This run uses the IHP SG13G2 PDK with a modified .lib file. The gates' delay, capacitance and power values were changed, so the results differ from those of the original IHP SG13G2. The other PDK files (.lef, .gds, wire RC) are unchanged.

[config.mk]
export PLATFORM = ihp-sg13g2
export DESIGN_NAME = opcode_sequencer
export DESIGN_NICKNAME = d
export VERILOG_FILES = /design/src/rtl/opcode_pkg.sv /design/src/rtl/sync_edge.sv /design/src/rtl/opcode_sequencer.sv
export SDC_FILE = /design/constraint.sdc
export NUM_CORES = 1
export LEC_CHECK = 0
export BUFFER_PORTS_ARGS = -buffer_cell sg13g2_buf_2
export CAP_MARGIN = 20
export CELL_PAD_IN_SITES_DETAIL_PLACEMENT = 0
export CELL_PAD_IN_SITES_GLOBAL_PLACEMENT = 1
export CORE_ASPECT_RATIO = 0.6
export CORE_MARGIN = 20
export CORE_UTILIZATION = 49
export CTS_CLUSTER_SIZE = 6
export DETAILED_ROUTE_END_ITERATION = 10
export GPL_TIMING_DRIVEN = 0
export LIB_FILES = /design/modified/sg13g2_stdcell_typ_1p20V_25C.lib
export PLACE_DENSITY = 0.78
export SYNTH_ARGS = -nofsm -noshare
export SYNTH_HDL_FRONTEND = slang
export SYNTH_SLANG_ARGS = --single-unit
[constraint.sdc]
create_clock -name clk_i -period 1.9 [get_ports clk_i]
set_input_delay 0.19 -clock clk_i [delete_from_list [all_inputs] [get_ports clk_i]]
set_output_delay 0.19 -clock clk_i [all_outputs]
set_load 0.05 [all_outputs]
[src/rtl/opcode_pkg.sv]
// Shared definitions for the opcode sequencer: opcode table, index width and FSM state type.
package opcode_pkg;

    localparam int unsigned NUM_OPCODES = 10;
    localparam int unsigned IDX_W       = 4;
    localparam int unsigned OPC_W       = 4;

    localparam logic [IDX_W-1:0] LAST_IDX = IDX_W'(NUM_OPCODES - 1);

    localparam logic [OPC_W-1:0] OPCODE_TABLE [NUM_OPCODES] = '{
        4'd0, 4'd1, 4'd2, 4'd3, 4'd4, 4'd5, 4'd6, 4'd7, 4'd9, 4'd14
    };

    typedef enum logic [1:0] {
        SELECT = 2'd0,
        START  = 2'd1,
        WAIT   = 2'd2,
        ERROR  = 2'd3
    } state_t;

    // Out-of-range indices map to opcode 0 so the display never shows an unlisted value.
    function automatic logic [OPC_W-1:0] opcode_of(input logic [IDX_W-1:0] idx);
        opcode_of = (idx <= LAST_IDX) ? OPCODE_TABLE[idx] : 4'd0;
    endfunction

endpackage

[src/rtl/sync_edge.sv]
// Two-flop synchronizer with rising-edge pulse; the pulse is only armed once the
// synchronized level has been seen low after reset, so a held input yields no event.
module sync_edge (
    input  logic clk_i,
    input  logic rst_ni,
    input  logic d_i,
    output logic level_o,
    output logic pulse_c
);

    logic       meta;
    logic       level_d;
    logic [1:0] fill;
    logic       armed;

    always_ff @(posedge clk_i or negedge rst_ni) begin
        if (!rst_ni) begin
            meta    <= 1'b0;
            level_o <= 1'b0;
            level_d <= 1'b0;
            fill    <= 2'b00;
            armed   <= 1'b0;
        end else begin
            meta    <= d_i;
            level_o <= meta;
            level_d <= level_o;
            fill    <= {fill[0], 1'b1};
            armed   <= armed | (fill[1] & ~level_o);
        end
    end

    assign pulse_c = level_o & ~level_d & armed;

endmodule

[src/rtl/opcode_sequencer.sv]
// Opcode selector: manual/automatic stepping through the valid opcode list,
// launch handshake with the ALU datapath and timeout error recovery.
module opcode_sequencer
    import opcode_pkg::*;
#(
    parameter int unsigned AUTO_PERIOD = 50_000_000,
    parameter int unsigned TIMEOUT     = 255
) (
    input  logic             clk_i,
    input  logic             rst_ni,
    input  logic             next_i,
    input  logic             prev_i,
    input  logic             auto_i,
    input  logic             exec_i,
    input  logic             done_i,
    output logic [OPC_W-1:0] opcode_o,
    output logic             start_o,
    output logic             busy_o,
    output logic             error_o
);

    localparam int unsigned AUTO_W = (AUTO_PERIOD > 1) ? $clog2(AUTO_PERIOD) : 1;
    localparam int unsigned TO_W   = (TIMEOUT > 0) ? $clog2(TIMEOUT + 1) : 1;
    localparam logic [AUTO_W-1:0] AUTO_LAST = AUTO_W'(AUTO_PERIOD - 1);
    localparam logic [TO_W-1:0]   TO_LAST   = TO_W'(TIMEOUT - 1);

    logic next_p, prev_p, exec_p, auto_lvl;
    logic next_lvl_unused, prev_lvl_unused, exec_lvl_unused, auto_p_unused;

    sync_edge u_sync_next (.clk_i(clk_i), .rst_ni(rst_ni), .d_i(next_i),
                           .level_o(next_lvl_unused), .pulse_c(next_p));
    sync_edge u_sync_prev (.clk_i(clk_i), .rst_ni(rst_ni), .d_i(prev_i),
                           .level_o(prev_lvl_unused), .pulse_c(prev_p));
    sync_edge u_sync_auto (.clk_i(clk_i), .rst_ni(rst_ni), .d_i(auto_i),
                           .level_o(auto_lvl), .pulse_c(auto_p_unused));
    sync_edge u_sync_exec (.clk_i(clk_i), .rst_ni(rst_ni), .d_i(exec_i),
                           .level_o(exec_lvl_unused), .pulse_c(exec_p));

    state_t            state, state_nxt;
    logic [IDX_W-1:0]  idx, idx_nxt, idx_inc, idx_dec;
    logic [AUTO_W-1:0] auto_cnt, auto_cnt_nxt;
    logic [TO_W-1:0]   to_cnt, to_cnt_nxt;

    assign idx_inc = (idx == LAST_IDX) ? '0 : idx + IDX_W'(1);
    assign idx_dec = (idx == '0) ? LAST_IDX : idx - IDX_W'(1);

    always_ff @(posedge clk_i or negedge rst_ni) begin
        if (!rst_ni) begin
            state    <= SELECT;
            idx      <= '0;
            auto_cnt <= '0;
            to_cnt   <= '0;
            opcode_o <= '0;
            start_o  <= 1'b0;
            busy_o   <= 1'b0;
            error_o  <= 1'b0;
        end else begin
            state    <= state_nxt;
            idx      <= idx_nxt;
            auto_cnt <= auto_cnt_nxt;
            to_cnt   <= to_cnt_nxt;
            opcode_o <= opcode_of(idx_nxt);
            start_o  <= (state_nxt == START);
            busy_o   <= (state_nxt == WAIT);
            error_o  <= (state_nxt == ERROR);
        end
    end

    // Next-state logic; exec outranks any index movement while selecting.
    always_comb begin
        state_nxt    = state;
        idx_nxt      = idx;
        auto_cnt_nxt = auto_cnt;
        to_cnt_nxt   = to_cnt;

        if (!auto_lvl) begin
            auto_cnt_nxt = '0;
        end

        case (state)
            SELECT: begin
                if (exec_p) begin
                    state_nxt = START;
                end else if (auto_lvl) begin
                    if (auto_cnt == AUTO_LAST) begin
                        auto_cnt_nxt = '0;
                        idx_nxt      = idx_inc;
                    end else begin
                        auto_cnt_nxt = auto_cnt + AUTO_W'(1);
                    end
                end else if (next_p && !prev_p) begin
                    idx_nxt = idx_inc;
                end else if (prev_p && !next_p) begin
                    idx_nxt = idx_dec;
                end
            end
            START: begin
                to_cnt_nxt = '0;
                state_nxt  = WAIT;
            end
            WAIT: begin
                if (done_i) begin
                    state_nxt = SELECT;
                end else begin
                    to_cnt_nxt = to_cnt + TO_W'(1);
                    if (to_cnt == TO_LAST) begin
                        state_nxt = ERROR;
                    end
                end
            end
            ERROR: begin
                if (exec_p) begin
                    state_nxt = SELECT;
                end
            end
            default: state_nxt = SELECT;
        endcase
    end

endmodule

[ihp-sg13g2_excerpts/config.mk]
# Excerpt of ihp-sg13g2/config.mk
# A value set with ?= is a default, which the design's own settings replace.
export DONT_USE_CELLS += \
sg13g2_lgcp_1 \
sg13g2_sighold \
sg13g2_slgcp_1 \
sg13g2_dfrbp_2
export MIN_ROUTING_LAYER    ?= Metal2
export MAX_ROUTING_LAYER    ?= Metal5
[ihp-sg13g2_excerpts/tech.lef]
# Excerpt of ihp-sg13g2/lef/sg13g2_tech.lef
LAYER Metal2
  TYPE ROUTING ;
  DIRECTION VERTICAL ;
  PITCH 0.48 ;
  WIDTH 0.20 ;
END Metal2
LAYER Metal3
  TYPE ROUTING ;
  DIRECTION HORIZONTAL ;
  PITCH 0.42 ;
  WIDTH 0.20 ;
END Metal3
LAYER Metal4
  TYPE ROUTING ;
  DIRECTION VERTICAL ;
  PITCH 0.48 ;
  WIDTH 0.20 ;
END Metal4
LAYER Metal5
  TYPE ROUTING ;
  DIRECTION HORIZONTAL ;
  PITCH 0.42 ;
  WIDTH 0.20 ;
END Metal5
# Excerpt of ihp-sg13g2/lef/sg13g2_stdcell.lef
SITE CoreSite
  CLASS CORE ;
  SIZE 0.48 BY 3.78 ;
END CoreSite
[ihp-sg13g2_excerpts/setRC.tcl]
# Excerpt of ihp-sg13g2/setRC.tcl
# kohm/um and pF/um, for estimates until the routed wires are extracted.
set_layer_rc -layer Metal2 -resistance 2.53519E-03 -capacitance 1.69121E-04
set_layer_rc -layer Metal3 -resistance 1.54329E-03 -capacitance 1.82832E-04
set_layer_rc -layer Metal4 -resistance 6.31424E-04 -capacitance 1.66454E-04
set_layer_rc -layer Metal5 -resistance 6.84051E-04 -capacitance 8.57431E-05
set_wire_rc -signal -resistance 2.07259E-03 -capacitance 1.73072E-04
set_wire_rc -clock -resistance 2.48603E-03 -capacitance 1.44812E-04
[ihp-sg13g2_excerpts/modified/cells.lib]
/* Modified .lib (not the original IHP SG13G2 values) */
/* An excerpt, not the whole library; the values are the modified ones that the flow read. Cells:
   for some kinds of gate, the type with the most instances after synthesis (run 1). Some cells of
   the worst setup path after layout (run 1) are included. Some of that path's arcs have their delay
   table, with only the index points near the path's slews and loads. Of an arc's conditions, only
   those that set its delay on the path are kept. Further tables are examples, with their first few
   index points only. Other cells, attributes and tables are omitted. */
/* /design/modified/sg13g2_stdcell_typ_1p20V_25C.lib (modified) */
library (sg13g2_stdcell_typ_1p20V_25C) {
  delay_model : table_lookup;
  capacitive_load_unit (1,pf);
  leakage_power_unit : "1pW";
  time_unit : "1ns";
  voltage_unit : "1V";
  nom_voltage : 1.2;
  power_lut_template (POWER_7x7ds1) {
    variable_1 : input_transition_time;
    variable_2 : total_output_net_capacitance;
  }
  lu_table_template (TIMING_DELAY_7x7ds1) {
    variable_1 : input_net_transition;
    variable_2 : total_output_net_capacitance;
  }
  power_lut_template (passive_POWER_7x1ds1) {
    variable_1 : input_transition_time;
  }
  cell (sg13g2_a21o_1) {
    area : 12.7008;
    pin (X) {
      direction : "output";
      function : "((A1*A2)+B1)";
      timing () {
        related_pin : "A2";
        timing_sense : positive_unate;
        timing_type : combinational;
        when : "!B1";
        cell_fall (TIMING_DELAY_7x7ds1) {
          index_1 ("0.0186, 0.0966");
          index_2 ("0.001, 0.0234, 0.039");
          values ( \
            "0.121669, 0.19969, 0.243468", \
            "0.159483, 0.2383, 0.282003" \
          );
        }
      }
    }
    pin (A1) {
      direction : "input";
      capacitance : 0.00241865;
      rise_capacitance : 0.00241188;
      fall_capacitance : 0.00242542;
    }
    pin (A2) {
      direction : "input";
      capacitance : 0.00249853;
      rise_capacitance : 0.00253774;
      fall_capacitance : 0.00245932;
    }
    pin (B1) {
      direction : "input";
      capacitance : 0.00234215;
      rise_capacitance : 0.0023994;
      fall_capacitance : 0.00228491;
    }
  }
  cell (sg13g2_a21oi_1) {
    area : 9.072;
    cell_leakage_power : 105.319;
    pin (Y) {
      direction : "output";
      function : "!((A1*A2)+B1)";
    }
    pin (A1) {
      direction : "input";
      capacitance : 0.00268239;
      rise_capacitance : 0.00265747;
      fall_capacitance : 0.00270731;
    }
    pin (A2) {
      direction : "input";
      capacitance : 0.00271405;
      rise_capacitance : 0.00275528;
      fall_capacitance : 0.00267281;
    }
    pin (B1) {
      direction : "input";
      capacitance : 0.00256168;
      rise_capacitance : 0.00262443;
      fall_capacitance : 0.00249893;
    }
  }
  cell (sg13g2_and2_1) {
    area : 9.072;
    cell_leakage_power : 145.867;
    pin (X) {
      direction : "output";
      function : "(A*B)";
      timing () {
        related_pin : "A";
        timing_sense : positive_unate;
        timing_type : combinational;
        cell_rise (TIMING_DELAY_7x7ds1) {
          index_1 ("0.0186, 0.0966, 0.174");
          index_2 ("0.001, 0.0234");
          values ( \
            "0.0437563, 0.0891541", \
            "0.0650016, 0.111042", \
            "0.0789433, 0.125529" \
          );
        }
      }
    }
    pin (A) {
      direction : "input";
      capacitance : 0.00325448;
      rise_capacitance : 0.00325679;
      fall_capacitance : 0.00325215;
    }
    pin (B) {
      direction : "input";
      capacitance : 0.00324623;
      rise_capacitance : 0.00331456;
      fall_capacitance : 0.00317791;
    }
  }
  cell (sg13g2_buf_1) {
    area : 7.2576;
    cell_leakage_power : 130.174;
    pin (X) {
      direction : "output";
      function : "A";
    }
    pin (A) {
      direction : "input";
      capacitance : 0.00230866;
      rise_capacitance : 0.00233858;
      fall_capacitance : 0.00227873;
    }
  }
  cell (sg13g2_buf_2) {
    area : 9.072;
    pin (X) {
      direction : "output";
      function : "A";
      timing () {
        related_pin : "A";
        timing_sense : positive_unate;
        timing_type : combinational;
        cell_fall (TIMING_DELAY_7x7ds1) {
          index_1 ("0.0186, 0.0966, 0.174, 0.3294");
          index_2 ("0.001, 0.0468");
          values ( \
            "0.0622687, 0.125019", \
            "0.0992753, 0.163352", \
            "0.123606, 0.189625", \
            "0.157931, 0.228803" \
          );
        }
      }
    }
    pin (A) {
      direction : "input";
      capacitance : 0.00267165;
      rise_capacitance : 0.00271626;
      fall_capacitance : 0.00262703;
    }
  }
  cell (sg13g2_dfrbpq_1) {
    area : 48.9888;
    cell_leakage_power : 515.621;
    pin (Q) {
      direction : "output";
      function : "IQ";
      timing () {
        related_pin : "CLK";
        timing_sense : non_unate;
        timing_type : rising_edge;
        cell_rise (TIMING_DELAY_7x7ds1) {
          index_1 ("0.0186, 0.0966, 0.174");
          index_2 ("0.001, 0.0234");
          values ( \
            "0.140681, 0.1994", \
            "0.174495, 0.233732", \
            "0.197597, 0.256725" \
          );
        }
      }
    }
    pin (CLK) {
      direction : "input";
      capacitance : 0.00232653;
      rise_capacitance : 0.00249425;
      fall_capacitance : 0.00213085;
      internal_power () {
        rise_power (passive_POWER_7x1ds1) {
          index_1 ("0.0186, 0.0966, 0.174");
          values ( \
            "0.0129248, 0.0124728, 0.0125037" \
          );
        }
      }
    }
    pin (D) {
      direction : "input";
      capacitance : 0.00119248;
      rise_capacitance : 0.00118401;
      fall_capacitance : 0.00120096;
    }
    pin (RESET_B) {
      direction : "input";
      capacitance : 0.00427279;
      rise_capacitance : 0.00428114;
      fall_capacitance : 0.00426584;
    }
    ff (IQ,IQN) {
      clear : "RESET_B'";
      clocked_on : "CLK";
      next_state : "D";
    }
  }
  cell (sg13g2_inv_1) {
    area : 5.4432;
    cell_leakage_power : 99.5451;
    pin (Y) {
      direction : "output";
      function : "!(A)";
      timing () {
        related_pin : "A";
        timing_sense : negative_unate;
        timing_type : combinational;
        cell_rise (TIMING_DELAY_7x7ds1) {
          index_1 ("0.0186, 0.0966, 0.174");
          index_2 ("0.001, 0.0234, 0.039");
          values ( \
            "0.01748, 0.0721624, 0.108916", \
            "0.0338584, 0.108272, 0.146491", \
            "0.0420404, 0.136876, 0.179551" \
          );
        }
      }
    }
    pin (A) {
      direction : "input";
      capacitance : 0.00309685;
      rise_capacitance : 0.00315274;
      fall_capacitance : 0.00304097;
    }
  }
  cell (sg13g2_mux2_2) {
    area : 19.9584;
    cell_leakage_power : 417.544;
    pin (X) {
      direction : "output";
      function : "(!S*A0)+(S*A1)";
      timing () {
        related_pin : "A0";
        timing_sense : positive_unate;
        timing_type : combinational;
        cell_rise (TIMING_DELAY_7x7ds1) {
          index_1 ("0.0186, 0.0966, 0.174");
          index_2 ("0.001, 0.0468, 0.078");
          values ( \
            "0.0702089, 0.130854, 0.16534", \
            "0.0995974, 0.160592, 0.19502", \
            "0.120948, 0.183223, 0.21764" \
          );
        }
      }
    }
    pin (A0) {
      direction : "input";
      capacitance : 0.00288296;
      rise_capacitance : 0.00292401;
      fall_capacitance : 0.0028419;
    }
    pin (A1) {
      direction : "input";
      capacitance : 0.00299028;
      rise_capacitance : 0.00303148;
      fall_capacitance : 0.00294909;
    }
    pin (S) {
      direction : "input";
      capacitance : 0.00524387;
      rise_capacitance : 0.00529214;
      fall_capacitance : 0.00519558;
    }
  }
  cell (sg13g2_nand2_1) {
    area : 7.2576;
    cell_leakage_power : 73.121;
    pin (Y) {
      direction : "output";
      function : "!(A*B)";
    }
    pin (A) {
      direction : "input";
      capacitance : 0.00282821;
      rise_capacitance : 0.00286909;
      fall_capacitance : 0.00278734;
    }
    pin (B) {
      direction : "input";
      capacitance : 0.00291856;
      rise_capacitance : 0.00303411;
      fall_capacitance : 0.002803;
    }
  }
  cell (sg13g2_nand4_1) {
    area : 10.8864;
    pin (Y) {
      direction : "output";
      function : "!(A*B*C*D)";
      timing () {
        related_pin : "B";
        timing_sense : negative_unate;
        timing_type : combinational;
        cell_fall (TIMING_DELAY_7x7ds1) {
          index_1 ("0.0186, 0.0966, 0.174");
          index_2 ("0.001, 0.0234");
          values ( \
            "0.0776333, 0.271626", \
            "0.105844, 0.306535", \
            "0.125934, 0.339639" \
          );
        }
      }
    }
    pin (A) {
      direction : "input";
      capacitance : 0.00281361;
      rise_capacitance : 0.00284442;
      fall_capacitance : 0.00278279;
    }
    pin (B) {
      direction : "input";
      capacitance : 0.00295013;
      rise_capacitance : 0.00304484;
      fall_capacitance : 0.00285542;
    }
    pin (C) {
      direction : "input";
      capacitance : 0.00296849;
      rise_capacitance : 0.00307565;
      fall_capacitance : 0.00286133;
    }
    pin (D) {
      direction : "input";
      capacitance : 0.00293935;
      rise_capacitance : 0.00305884;
      fall_capacitance : 0.00281987;
    }
  }
  cell (sg13g2_nor2_1) {
    area : 7.2576;
    cell_leakage_power : 140.141;
    pin (Y) {
      direction : "output";
      function : "!(A+B)";
      timing () {
        related_pin : "A";
        timing_sense : negative_unate;
        timing_type : combinational;
        cell_rise (TIMING_DELAY_7x7ds1) {
          index_1 ("0.0186, 0.0966");
          index_2 ("0.001, 0.0234, 0.039");
          values ( \
            "0.0360752, 0.148709, 0.225919", \
            "0.0564251, 0.175474, 0.252944" \
          );
        }
      }
      internal_power () {
        related_pin : "B";
        rise_power (POWER_7x7ds1) {
          index_1 ("0.0186, 0.0966, 0.174");
          index_2 ("0.001, 0.0234, 0.039");
          values ( \
            "0.00191086, 0.00226826, 0.00227041", \
            "0.0018395, 0.00205158, 0.00208197", \
            "0.00197131, 0.00203266, 0.00204895" \
          );
        }
      }
    }
    pin (A) {
      direction : "input";
      capacitance : 0.00255417;
      rise_capacitance : 0.00253023;
      fall_capacitance : 0.00257811;
    }
    pin (B) {
      direction : "input";
      capacitance : 0.00245201;
      rise_capacitance : 0.00251393;
      fall_capacitance : 0.00239009;
    }
  }
  cell (sg13g2_o21ai_1) {
    area : 9.072;
    cell_leakage_power : 119.042;
    pin (Y) {
      direction : "output";
      function : "!((A1+A2)*B1)";
      timing () {
        related_pin : "A2";
        timing_sense : negative_unate;
        timing_type : combinational;
        cell_rise (TIMING_DELAY_7x7ds1) {
          index_1 ("0.0186, 0.0966, 0.174");
          index_2 ("0.001, 0.0234, 0.039");
          values ( \
            "0.0403538, 0.149291, 0.223378", \
            "0.0606492, 0.173874, 0.248204", \
            "0.074894, 0.197889, 0.27252" \
          );
        }
      }
      internal_power () {
        related_pin : "B1";
        rise_power (POWER_7x7ds1) {
          index_1 ("0.0186, 0.0966");
          index_2 ("0.001, 0.0234");
          values ( \
            "0.00148448, 0.00193465", \
            "0.00135005, 0.00172776" \
          );
        }
      }
    }
    pin (A1) {
      direction : "input";
      capacitance : 0.00289953;
      rise_capacitance : 0.00297919;
      fall_capacitance : 0.00281987;
    }
    pin (A2) {
      direction : "input";
      capacitance : 0.00287292;
      rise_capacitance : 0.00303368;
      fall_capacitance : 0.00271215;
    }
    pin (B1) {
      direction : "input";
      capacitance : 0.00276028;
      rise_capacitance : 0.00283767;
      fall_capacitance : 0.00268289;
    }
  }
  cell (sg13g2_or2_1) {
    area : 9.072;
    cell_leakage_power : 182.683;
    pin (X) {
      direction : "output";
      function : "(A+B)";
    }
    pin (A) {
      direction : "input";
      capacitance : 0.00239469;
      rise_capacitance : 0.00238552;
      fall_capacitance : 0.00240384;
    }
    pin (B) {
      direction : "input";
      capacitance : 0.00222821;
      rise_capacitance : 0.00227849;
      fall_capacitance : 0.00217791;
    }
  }
  cell (sg13g2_or3_1) {
    area : 12.7008;
    pin (X) {
      direction : "output";
      function : "(A+B+C)";
      timing () {
        related_pin : "C";
        timing_sense : positive_unate;
        timing_type : combinational;
        cell_fall (TIMING_DELAY_7x7ds1) {
          index_1 ("0.0186, 0.0966");
          index_2 ("0.001, 0.0234, 0.039, 0.0648");
          values ( \
            "0.109261, 0.181739, 0.218995, 0.276114", \
            "0.137066, 0.210176, 0.247138, 0.304637" \
          );
        }
      }
    }
    pin (A) {
      direction : "input";
      capacitance : 0.0025164;
      rise_capacitance : 0.00252667;
      fall_capacitance : 0.00250615;
    }
    pin (B) {
      direction : "input";
      capacitance : 0.0024518;
      rise_capacitance : 0.00248745;
      fall_capacitance : 0.00241615;
    }
    pin (C) {
      direction : "input";
      capacitance : 0.00233099;
      rise_capacitance : 0.00242441;
      fall_capacitance : 0.00223758;
    }
  }
  cell (sg13g2_tiehi) {
    area : 7.2576;
    cell_leakage_power : 102.777;
    pin (L_HI) {
      direction : "output";
      function : "1";
    }
  }
  cell (sg13g2_xor2_1) {
    area : 14.5152;
    cell_leakage_power : 256.896;
    pin (X) {
      direction : "output";
      function : "(A^B)";
      timing () {
        related_pin : "A";
        timing_sense : non_unate;
        timing_type : combinational;
        cell_rise (TIMING_DELAY_7x7ds1) {
          index_1 ("0.0186, 0.0966, 0.174");
          index_2 ("0.001, 0.0234, 0.039");
          values ( \
            "0.071646, 0.232614, 0.34286", \
            "0.106554, 0.272996, 0.383601", \
            "0.127917, 0.306989, 0.41852" \
          );
        }
      }
    }
    pin (A) {
      direction : "input";
      capacitance : 0.00528565;
      rise_capacitance : 0.00534856;
      fall_capacitance : 0.00522273;
    }
    pin (B) {
      direction : "input";
      capacitance : 0.00472476;
      rise_capacitance : 0.00479943;
      fall_capacitance : 0.00465009;
    }
  }
}
(results with the modified .lib)
Use of the excerpt's cells after synthesis (run 1)
cells by type
  cell              count  total area (µm²)
  dfrbpq_1          63     3086.3
  nor2_1            33     239.5
  o21ai_1           25     226.8
  nand2_1           22     159.7
  inv_1             16     87.1
  a21oi_1           14     127.0
  xor2_1            11     159.7
  a21o_1            10     127.0
  nand4_1           10     108.9
  and2_1            9      81.6
  or2_1             8      72.6
  buf_1             5      36.3
  or3_1             2      25.4
  mux2_2            1      20.0
  tiehi             1      7.3
  other types (21)  91     1083.1
  total             321    5648.2

Cell delays on the worst setup path of the routed design (run 1)
With extracted wires. A load is pins plus wire; the timer also models wire resistance, so a delay can differ from the table's value at that load.

start of the path
  kind = register to register
  clock arrival at the launching flip-flop = 0.3333 ns

arc by arc
  cell      pins    edge in and out  wire delay to the input (ns)  slew at the input (ns)  load (pF)  arc delay (ns)
  dfrbpq_1  CLK->Q  rise->rise       0.0000                        0.0308                  0.0186     0.1919
  nand4_1   B->Y    rise->fall       0.0003                        0.0747                  0.0033     0.1181
  buf_2     A->X    fall->fall       0.0000                        0.0914                  0.0170     0.1190
  or4_1     B->X    fall->fall       0.0004                        0.0404                  0.0125     0.2263
  or3_1     C->X    fall->fall       0.0000                        0.0707                  0.0235     0.2008
  a21o_1    A2->X   fall->fall       0.0002                        0.0901                  0.0041     0.1672
  a221oi_1  A2->Y   fall->rise       0.0000                        0.0369                  0.0129     0.2806
  nand3_1   B->Y    rise->fall       0.0001                        0.2682                  0.0037     0.1435
  buf_2     A->X    fall->fall       0.0000                        0.0988                  0.0170     0.1223
  o21ai_1   A2->Y   fall->rise       0.0002                        0.0406                  0.0039     0.0605

at the end point
  data arrival time = 1.9648 ns
  required time = 2.1184 ns
  path slack = 0.1536 ns

(results with the modified .lib)
==> impl_results.md, run 1 <==
- Clock latency on the worst-skew pair: approximately 0.34 ns
- Grt total ovfl: 0
- Routed via count: about 2.4k
- RSZ-0062 raised after global routing: false
- Count of pins over their slew limit: 0
- Final period util: 0.9191
- Clock buffer count from CTS: 17
- Critical path required time: between 2 and 2.5 ns
- Outcome: finished, violations left
- Setup TNS: 0 ns
- Tot GR Track Use: 0.05805
- Post-DRT Antenna Nets: 0
- R2R Path Start: auto_cnt[1]
- Slowest CP cell: a221oi_1
- Minimum clock period: 1.746 ns
- Slew headroom: 0.8368
- Post-synthesis sequential area ratio: 0.5464
- Max Cap Viol: 0
- Clk slew on worst S/H paths: roughly 0.03 ns
- IO buf count: 13
- CTS tree: done
- Final nets: ~390
- DP Wirelength: 6837 µm
- Initial Util: 0.5147
- CP Launch Type: flip-flop
- Top cell type by total area after synthesis: dfrbpq_1
- Vias in the first global route: between 2k and 3k
- Share of the synthesized area in the top cell type: 0.5464
- Post-CTS sizing: 0
- Most common cell on crit path: buf_2
- Synth Flop Type: dfrbpq_1
- H-tree depth: 4
- Share of layout cells above drive strength 1: 0.1243
- Largest net degree at the start of global routing: 17
- VDD IR max: about 0.0073 V
- Layout Skew: approximately 0.008 ns
- Failing checks: fanout limit
- Count leader, synth: dfrbpq_1
- CP max stage delay: between 0.2 and 0.3 ns
- # setup viols final: 0
- Die Width: roughly 180 µm
- TAP cells: 0
- Drt wl/cell: roughly 24 µm
- Synth top cells by count: dfrbpq_1 (63), nor2_1 (33), o21ai_1 (25)
- Worst path cell trace: nand4_1 > buf_2 > or4_1 > or3_1 > a21o_1 > a221oi_1 > nand3_1 > buf_2 > o21ai_1
- Worst Tran Pin Value: about 0.4 ns
- Critical path start-end classification: flip-flop to flip-flop
- Syn Nets: approximately 330
- CP max FO: 5
- Clock sinks: between 60 and 70
- Leak pwr: ~500 nW
- Initial antenna violation count: 0
- Yosys reg bits: 63
- # IOs: 14
- Max Freq: 0.5726 GHz
- Hold WS: between 0.07 and 0.08 ns
- Post-Synthesis Cells: around 320
- Hold Path Origin: done_i
- DRC: 0
- Ys Warns: 1
- Netlist cell types: 36
- Mapped Avg Cell Area: about 18 µm²
- Std cell rows: 21
- Clock Tree Buf Depth: 2
- Vias/cell: around 6.3
- Die area: roughly 22,000 µm²
- Drt first-iter violations: between 60 and 70
- Area grow syn2layout: 13.33%
- Hold Violations, Final: 0
- Die height: between 100 and 150 µm
- Cell Area, Synth: about 5600 µm²
- Clk root buf: buf_4
- Worst Path Arrival: about 2.0 ns
- Antenna diode count: 0
- First-pass GRT wire length: ~15,000 µm
- Gpl congestion: 0.4729
- PwrDens: approximately 630 nW/µm²
- Post-layout util: 0.5833
- Worst Hold Class: input port to flip-flop
- Max-fanout violation count: 1
- Core area: between 10,000 and 15,000 µm²
- Routed WL: slightly above 9000 µm
- Crit. Startpoint: auto_cnt[1]
- Detailed Routing Iterations Pass 1: 4
- CP Capture Type: flip-flop
- Largest cells by area after synthesis: dfrbpq_1 (55%), nor2_1 (4.2%), o21ai_1 (4.0%), nand2_1 (2.8%), xor2_1 (2.8%)
cells by family after synthesis:
logic type	after synthesis	share of synthesized area
buf+inv	24	0.03277
flops	63	0.5464
other cells	1	0.001285
simple gates	156	0.2621
mux	2	0.006746
xor+xnor	20	0.05140
compound gates	55	0.09925
metrics by stage:
stage	power (mW)	area, µm²	cells	setup WS, ns
after floorplan	2.787	5648	321	0.3390
after global placement	2.941	5766	334	0.06740
after detailed placement	2.969	5897	352	0.03801
after CTS	4.041	6361	374	0.01793
after global routing	4.165	6401	378	0.03155
final	4.016	6401	378	0.1537
what timing repair did:
action / in CTS / in global routing
endpoints found under the setup margin: 0 / 4
setup buffers: 0 / 4
hold buffers: 4 / 0
endpoints found under the hold margin: 4 / 0
power by group:
part | switching (mW) | internal, mW | total [mW]
clock | 0.343 | 0.715 | 1.06
sequential | 0.0908 | 2.30 | 2.39
combinational | 0.326 | 0.243 | 0.568
total | 0.759 | 3.26 | 4.02
worst max-delay path: cells and delay by family, from the launching register on:
family,cells,cell delay [ns]
flops,1,0.19
compound gates,3,0.51
simple gates,4,0.69
buf+inv,2,0.24
cells in the final DEF (no fill, tap or decap), types with 4 or more instances in the layout:
master         synthesis  routed
nand4_1               10      10
or2_1                  8       8
nand2_1               22      22
dfrbpq_1              63      63
nand3b_1               8       8
xor2_1                11      11
a21oi_1               14      14
nand3_1               15      15
buf_8                  2      18
buf_1                  5      25
a221oi_1               4       4
dlygate4sd3_1          0       4
o21ai_1               25      25
and2_1                 9       9
nor2_1                33      33
a21o_1                10      10
inv_1                 16      16
xnor2_1                9       9
nor2b_1                8       8
buf_2                  0      15
nor4_1                 7       7
and3_1                 4       4
nor3_1                 9       9
nand2b_1               6       6
and4_1                 4       4
state kept, by name (all words and copies together), names as in the netlist, 2 cells and up:
name              count
auto_cnt             26
idx                   4
opcode_o              4
state                 2
to_cnt                8
u_sync_exec.fill      2
layer usage:
| layer | up-vias | GRT usage | wire (µm) |
|---|---|---|---|
| Metal3 | 33 | 0.1142 | 4917 |
| Metal5 | - | 0 | 0 |
| Metal4 | 0 | 0 | 125 |
| Metal2 | 1062 | 0.1176 | 4071 |
| Metal1 | 1281 | - | - |
layout make-up:
type	count	area, µm²
Buffer	8	97.98
Timing Repair Buffer	39	353.8
Fill cell	588	4572
Tie cell	1	7.258
Sequential cell	63	3086
Clock buffer	18	399.2
Multi-Input combinational cell	233	2370
Inverter	16	87.09
path summary, 6_finish.rpt:
path | end | cells after the start | slack [ns]
max | opcode_o[2] | 9 | 0.15
min | to_cnt[0] | 4 | 0.07
max reg2reg | opcode_o[2] | 9 | 0.15
min reg2reg | u_sync_next.level_o | 0 | 0.17
max in group asynchronous | error_o | 4 | 1.16
min in group asynchronous | idx[3] | 2 | 0.18
Power figures use the tool's default switching activity.
==> run 2: changes to the inputs <==
Settings changed: BUFFER_PORTS_ARGS -buffer_cell sg13g2_buf_2 to default, CORE_ASPECT_RATIO 0.6 to default, DONT_BUFFER_PORTS from default to 1, PLACE_DENSITY 0.78 to 0.76.
(results with the modified .lib)
==> run 2 against run 1 <==
The flow still finishes with violations (fanout limit). Clock skew down 0.0035 ns. Clock-buffer cell count unchanged. Sequential share of layout area up 0.55 points. Global-route usage down 0.19 points. Clock power about the same. Hold slack worse by 0.040 ns. Wire length down 2.6%. Combinational power down 19%.
==> impl_results.md, run 2 (synthesis gave the netlist of run 1 again) <==
- Outcome: finished, violations left
- CP top delay family: simple AND/OR/NAND/NOR gates
- Core area: 10,920 µm² (-0.45%)
- Max Cap Viol: 0 (unchanged)
- Global Route Metal3 Usage: 0.08983 (-0.02434)
- Largest net degree at the start of global routing: 64 (+47)
- Routed WL: 8879 µm (-2.6%)
- CP max FO: 5 (unchanged)
- Metal4 Use GR: 0 (unchanged)
- CP max stage delay: 0.28 ns (about the same)
- Minimum clock period: 1.803 ns (+0.05661 ns)
- Die area: 21,720 µm² (-1.3%)
- Critical path start-end classification: flip-flop to flip-flop
- Vias in the first global route: 2,308 (-8.4%)
- WP buf/inv: 0 (-2)
- Antenna diode count: 0 (unchanged)
- DRC: 0 (unchanged)
- R2R cell count: 7 (-2)
- Post-DP Area: 5706 µm² (-3.2%)
- Failing checks: fanout limit
- Most frequent cells in the layout: dfrbpq_1 (63), nor2_1 (33), buf_1 (30)
- Share of layout cells above drive strength 1: 0.08649 (-0.03785)
- Vias/cell: 6.411 (+2.0%)
- TAP cells: 0 (unchanged)
- CP Launch Type: flip-flop
- CP Capture Type: flip-flop
- Worst Path Arrival: 2.02 ns (+0.06 ns)
- Most common cell after layout, fill and taps aside: dfrbpq_1
- Initial antenna violation count: 0 (unchanged)
- Hold WS: 0.03047 ns (-0.03971 ns)
- Drt wl/cell: 24.00 µm (-0.48%)
- Std cell rows: 27 (+29%)
- PwrDens: 628.4 nW/µm² (+0.16%)
- Detailed Routing Iterations Pass 1: 4 (unchanged)
- Busiest grt layer: Metal2
- Final Cell Area: 6329 µm² (-1.1%)
- Worst Hold Class: input port to flip-flop
- Clock latency on the worst-skew pair: 0.34 ns (about the same)
- Hold Path Origin: done_i
- Slew headroom: 0.8482 (+0.01134)
- CTS tree: done
- # setup viols final: 0 (unchanged)
- Layout Skew: 0.004370 ns (-0.003503 ns)
- Hold Crit Depth: 3 (-1)
- # IOs: 14 (unchanged)
- H-tree depth: 4 (unchanged)
- Die Width: 147.4 µm (-17%)
- Reg-to-reg endpoint: opcode_o[2]
- Drt first-iter violations: 95 (+48%)
- Count of pins over their slew limit: 0 (unchanged)
- R2R Path Start: auto_cnt[0]
- Die height: 147.4 µm (+20%)
- Tot GR Track Use: 0.05617 (-0.001874)
- Clk root buf: buf_4
- Area grow syn2layout: 12.05%
- Clock Tree Buf Depth: 2 (unchanged)
- Leak pwr: 517.7 nW (+0.87%)
- Max Freq: 0.5546 GHz (-3.1%)
- Post-CTS sizing: 0 (unchanged)
- Post-DRT Antenna Nets: 0 (unchanged)
- Largest register FFs: 26 (unchanged)
- Max-fanout violation count: 1 (unchanged)
- DP Wirelength: 5808 µm (-15%)
- Critical path required time: 2.12 ns (about the same)
- IO buf count: 0 (-13)
- Final period util: 0.9489 (+0.02979)
- Gpl congestion: 0.4756 (+0.57%)
- Final nets: 378 (-2.1%)
- Hold Violations, Final: 0 (unchanged)
- Worst Tran Pin Value: 0.3807 ns (-0.02845 ns)
- Worst reg-to-reg setup slack: 0.1 ns (-0.06 ns)
- Largest register by flop count: auto_cnt
- Hold Path Sink: to_cnt[1]
- Largest registers: auto_cnt (26), to_cnt (8)
- VDD IR max: 0.004408 V (-39%)
- Clock sinks: 63 (unchanged)
- Initial Util: 0.5170 (+0.002308)
- Worst path cell trace: nand4_1 > or4_1 > or3_1 > a21o_1 > a221oi_1 > nand3_1 > o21ai_1
- Clk slew on worst S/H paths: 0.03 ns (about the same)
- First-pass GRT wire length: 13,770 µm (-6.3%)
- Grt total ovfl: 0 (unchanged)
- Global Route Metal2 Usage: 0.1410 (+0.02344)
- Slowest CP cell: a221oi_1
- Clock buffer count from CTS: 17 (unchanged)
- Routed via count: 2,372 (-0.17%)
==> run 2: power by group <==
group          total (mW)  switching, mW  internal, mW
logic               0.461          0.241         0.220
clock network        1.05          0.339         0.716
registers            2.46          0.161          2.30
==> run 2: repair_timing <==
item                                    CTS  global route
endpoints found under the setup margin    0             4
setup buffers                             0             6
endpoints found under the hold margin    68             0
hold buffers                              6             0
==> run 2: worst register-to-register path: stages (launching register included) <==
cell and delay [ns]:
dfrbpq_1 0.20, nand4_1 0.20, or4_1 0.27, or3_1 0.19
a21o_1 0.17, a221oi_1 0.28, nand3_1 0.27, o21ai_1 0.10
==> run 2: stage by stage <==
stage,setup slack (ns),total power [mW],util,std cells,setup TNS [ns]
floorplan,0.3390,2.787,-,321,0
global placement,0.09994,2.883,0.5170,321,0
detailed placement,0.09202,2.902,0.5223,329,0
CTS,0.07536,3.995,0.5678,353,0
global route,-0.04012,4.126,0.5793,370,-0.09674
finish,0.09705,3.977,0.5793,370,0
==> run 2: worst max path at each step <==
stage	startpoint	end	cells after the start	slack, ns
6_report	auto_cnt[0]	opcode_o[2]	7	0.1
5_1_grt	auto_cnt[0]	opcode_o[2]	7	-0.04
4_1_cts	auto_cnt[13]	opcode_o[0]	7	0.08
3_5_place_dp	auto_cnt[13]	opcode_o[0]	7	0.09
3_3_place_gp	auto_cnt[0]	opcode_o[0]	7	0.1
2_1_floorplan	auto_cnt[0]	opcode_o[0]	7	0.34
==> run 2: layout make-up <==
cell class,instances,area [µm²]
Sequential cell,63,3086
Timing Repair Buffer,31,281.2
Clock buffer,18,399.2
Fill cell,578,4596
Inverter,16,87.09
Multi-Input combinational cell,233,2370
Buffer,8,97.98
Tie cell,1,7.258
==> run 2: layer usage <==
layer / routed length, µm / share of wire
Metal5: 0 / 0
Metal2: 4784 / 0.54
Metal4: 126 / 0.014
Metal3: 3967 / 0.45
==> run 3: changes to the inputs <==
Settings changed: ABC_AREA from default to 1, PLACE_DENSITY 0.76 to 0.78.
(results with the modified .lib)
==> run 3 against run 2 <==
The run still ends with fanout limit unresolved. Sequential power is essentially flat. Die area shrank 0.68%. Worst setup slack gained 0.44 ns. Cell count grew 12%. Critical endpoint is now auto_cnt[17]. Clock-buffer cell count is the same. Wire length shrank 2.2%. Sequential share of layout area grew 1.2 points. Largest power group unchanged. Sequential cell count is the same. Non-clock buffer count shrank 16.
==> impl_results.md, run 3 <==
- Initial antenna violation count: 0 (unchanged)
- Clk slew on worst S/H paths: 0.03 ns (about the same)
- Minimum clock period: 1.359 ns (-0.4442 ns)
- CP max FO: 8 (+3)
- Clk root buf: buf_4
- Die Width: 146.9 µm (-0.34%)
- Gpl congestion: 0.4876 (+2.5%)
- Worst slack at placement: 0.5351 ns (+0.4431 ns)
- Hold Violations, Final: 0 (unchanged)
- H-tree depth: 4 (unchanged)
- Final worst slack: 0.5412 ns (+0.4442 ns)
- Routed WL: 8683 µm (-2.2%)
- CP Capture Type: flip-flop
- Std cell rows: 27 (unchanged)
- Ys Warns: 1 (unchanged)
- Sw Ratio: 0.1942 (+0.007923)
- Area grow syn2layout: 10.41%
- Mapped Avg Cell Area: 14.88 µm² (-15%)
- Comb pwr share: 0.108 (-0.008)
- Die area: 21,570 µm² (-0.68%)
- Post-DRT Antenna Nets: 0 (unchanged)
- Post-layout util: 0.5681 (-0.01124)
- Share of the synthesized area in the top cell type: 0.5516 (+0.005131)
- Max-fanout violation count: 1 (unchanged)
- Clock buffer count from CTS: 17 (unchanged)
- Largest registers: auto_cnt (26), to_cnt (8)
- Clock latency on the worst-skew pair: 0.35 ns (about the same)
- Netlist cell types: 25 (-31%)
- Hold WS: 0.04704 ns (+0.01657 ns)
- Post-DP Area: 5625 µm² (-1.4%)
- Antenna diode count: 0 (unchanged)
- PwrDens: 642.9 nW/µm² (+2.3%)
- Initial Util: 0.5145 (-0.002509)
- Count of pins over their slew limit: 0 (unchanged)
- Hold Path Origin: done_i
- Post-synthesis sequential area ratio: 0.5516 (+0.005131)
- Seq pwr share: 0.625 (+0.006)
- VDD IR max: 0.008980 V (+100%)
- Filler-free cell count of the finished design: 413 (+12%)
- Syn Nets: 383 (+17%)
- Dpl cells: 380 (+16%)
- Critical path required time: 2.13 ns (about the same)
- # setup viols final: 0 (unchanged)
- Max Cap Viol: 0 (unchanged)
- Largest net degree at the start of global routing: 64 (unchanged)
- Final Cell Area: 6178 µm² (-2.4%)
- R2R Path Start: auto_cnt[19]
- Drt wl/cell: 21.02 µm (-12%)
- Largest cells by area after synthesis: dfrbpq_1 (55%), nor2_1 (11%), o21ai_1 (7.6%), nand2_1 (5.3%), inv_1 (4.8%)
- Layout Skew: 0.005655 ns (+0.001285 ns)
- Final period util: 0.7152 (-0.2338)
- Core area: 10,880 µm² (-0.45%)
- Post-CTS sizing: 0 (unchanged)
- DRC: 0 (unchanged)
- Clock sinks: 63 (unchanged)
- PnR Total Power: 3.972 mW (-0.13%)
- Cell Area, Synth: 5596 µm² (-0.93%)
- Final nets: 421 (+11%)
- CP Launch Type: flip-flop
- Drt first-iter violations: 111 (+17%)
- Clk pwr share: 0.268 (+0.003)
- Die height: 146.9 µm (-0.34%)
- Post-Synthesis Cells: 376 (+17%)
- WL Metal2: 4637 µm (-3.1%)
- Crit. Startpoint: auto_cnt[19]
- First-pass GRT wire length: 13,940 µm (+1.2%)
- Yosys reg bits: 63 (unchanged)
- Grt total ovfl: 0 (unchanged)
- Worst Hold Class: input port to flip-flop
- Largest register FFs: 26 (unchanged)
- Tot GR Track Use: 0.05781 (+0.001639)
- Failing checks: fanout limit
- # IOs: 14 (unchanged)
- Count leader, synth: nor2_1
- Outcome: finished, violations left
- Setup TNS: 0 ns (unchanged)
- Worst Tran Pin Value: 0.3393 ns (-0.04147 ns)
- Synth top cells by count: nor2_1 (82), dfrbpq_1 (63), inv_1 (49)
- TAP cells: 0 (unchanged)
- Detailed Routing Iterations Pass 1: 5 (+1)
- Top cell type by total area after synthesis: dfrbpq_1
- Internal power: 3.200 mW (-1.1%)
- Share of layout cells above drive strength 1: 0.07748 (-0.009005)
- Most frequent cells in the layout: nor2_1 (82), dfrbpq_1 (63), inv_1 (49)
- IO buf count: 0 (unchanged)
- RSZ-0062 raised after global routing: false
- CTS tree: done
- DP Wirelength: 5690 µm (-2.0%)
- Worst Path Arrival: 1.59 ns (-0.43 ns)
- Slew headroom: 0.8647 (+0.01654)
- Routed via count: 2,424 (+2.2%)
- Vias in the first global route: 2,421 (+4.9%)
- Net Sw Power: 0.7715 mW (+4.1%)
- Synth Flop Type: dfrbpq_1
- Critical path start-end classification: flip-flop to flip-flop
- Vias/cell: 5.869 (-8.4%)
- Largest register by flop count: auto_cnt
- DR WL Metal4: 167 µm (+33%)
- Leak pwr: 518.9 nW (+0.23%)
- Clock Tree Buf Depth: 2 (unchanged)
- Max Freq: 0.7359 GHz (+33%)
- Metal3 routed WL: 3879 µm (-2.2%)
- Most common cell after layout, fill and taps aside: nor2_1
==> run 3: cell count changes after synthesis, moves of 10 or more <==
| cell | previous run | this run |
|---|---|---|
| nand2_1 | 22 | 41 |
| nor2_1 | 33 | 82 |
| o21ai_1 | 25 | 47 |
| inv_1 | 16 | 49 |
| xor2_1 | 11 | 0 |
| nand3_1 | 15 | 5 |
| nor3_1 | 9 | 23 |
==> run 3: cell type report <==
| class | instances | area (µm²) |
|---|---|---|
| inverters | 49 | 266.7 |
| plain buffers | 4 | 30.84 |
| tie cells | 1 | 7.258 |
| repair buffers | 19 | 183.3 |
| fillers | 612 | 4697 |
| multi-input cells | 259 | 2204 |
| clock buffers | 18 | 399.2 |
| flip-flops and latches | 63 | 3086 |
==> run 3: cell families after synthesis <==
kind of cell,synth area share
compound gates,0.09630
xor+xnor,0.007782
buf+inv,0.05318
flops,0.5516
other cells,0.001297
simple gates,0.2899
==> run 3: path summary, 6_finish.rpt <==
kind                            slack (ns)  cells past startpoint                  end
worst max-delay path                  0.54                     13         auto_cnt[17]
worst min-delay path                  0.05                      3            to_cnt[0]
min in group asynchronous             0.47                      2            to_cnt[2]
worst max register to register        0.54                     13         auto_cnt[17]
worst min register to register        0.17                      0  u_sync_next.level_o
max in group asynchronous             0.90                      4     u_sync_next.meta
==> run 3: critical path: stages, from the launching register on <==
cell and delay [ns]:
dfrbpq_1 0.17, inv_1 0.08, nor2_1 0.04, nand2_1 0.03, nor2_1 0.04, nand2_1 0.04
nor2_1 0.03, nor2_1 0.13, inv_1 0.10, nor2_2 0.06, buf_1 0.18, inv_1 0.13
a21o_1 0.16, o21ai_1 0.05
==> run 3: metal layers <==
layer   up-vias  track usage  part of all wire
Metal1     1325            -                 -
Metal4        0            0             0.019
Metal5        -            0                 0
Metal3       29      0.09109              0.45
Metal2     1070       0.1470              0.53
==> run 3: power groups by stage <==
stage	clock, mW	combinational [mW]	sequential [mW]
finish	1.06	0.428	2.48
global placement	0	0.388	2.50
detailed placement	0	0.396	2.50
global route	1.14	0.493	2.49
floorplan	0	0.302	2.48
CTS	1.09	0.422	2.49
==> run 3: what timing repair did <==
action / 4_1_cts / 5_1_grt
setup buffers: 0 / 0
hold buffers: 5 / 0
hold endpoints to repair: 67 / 0
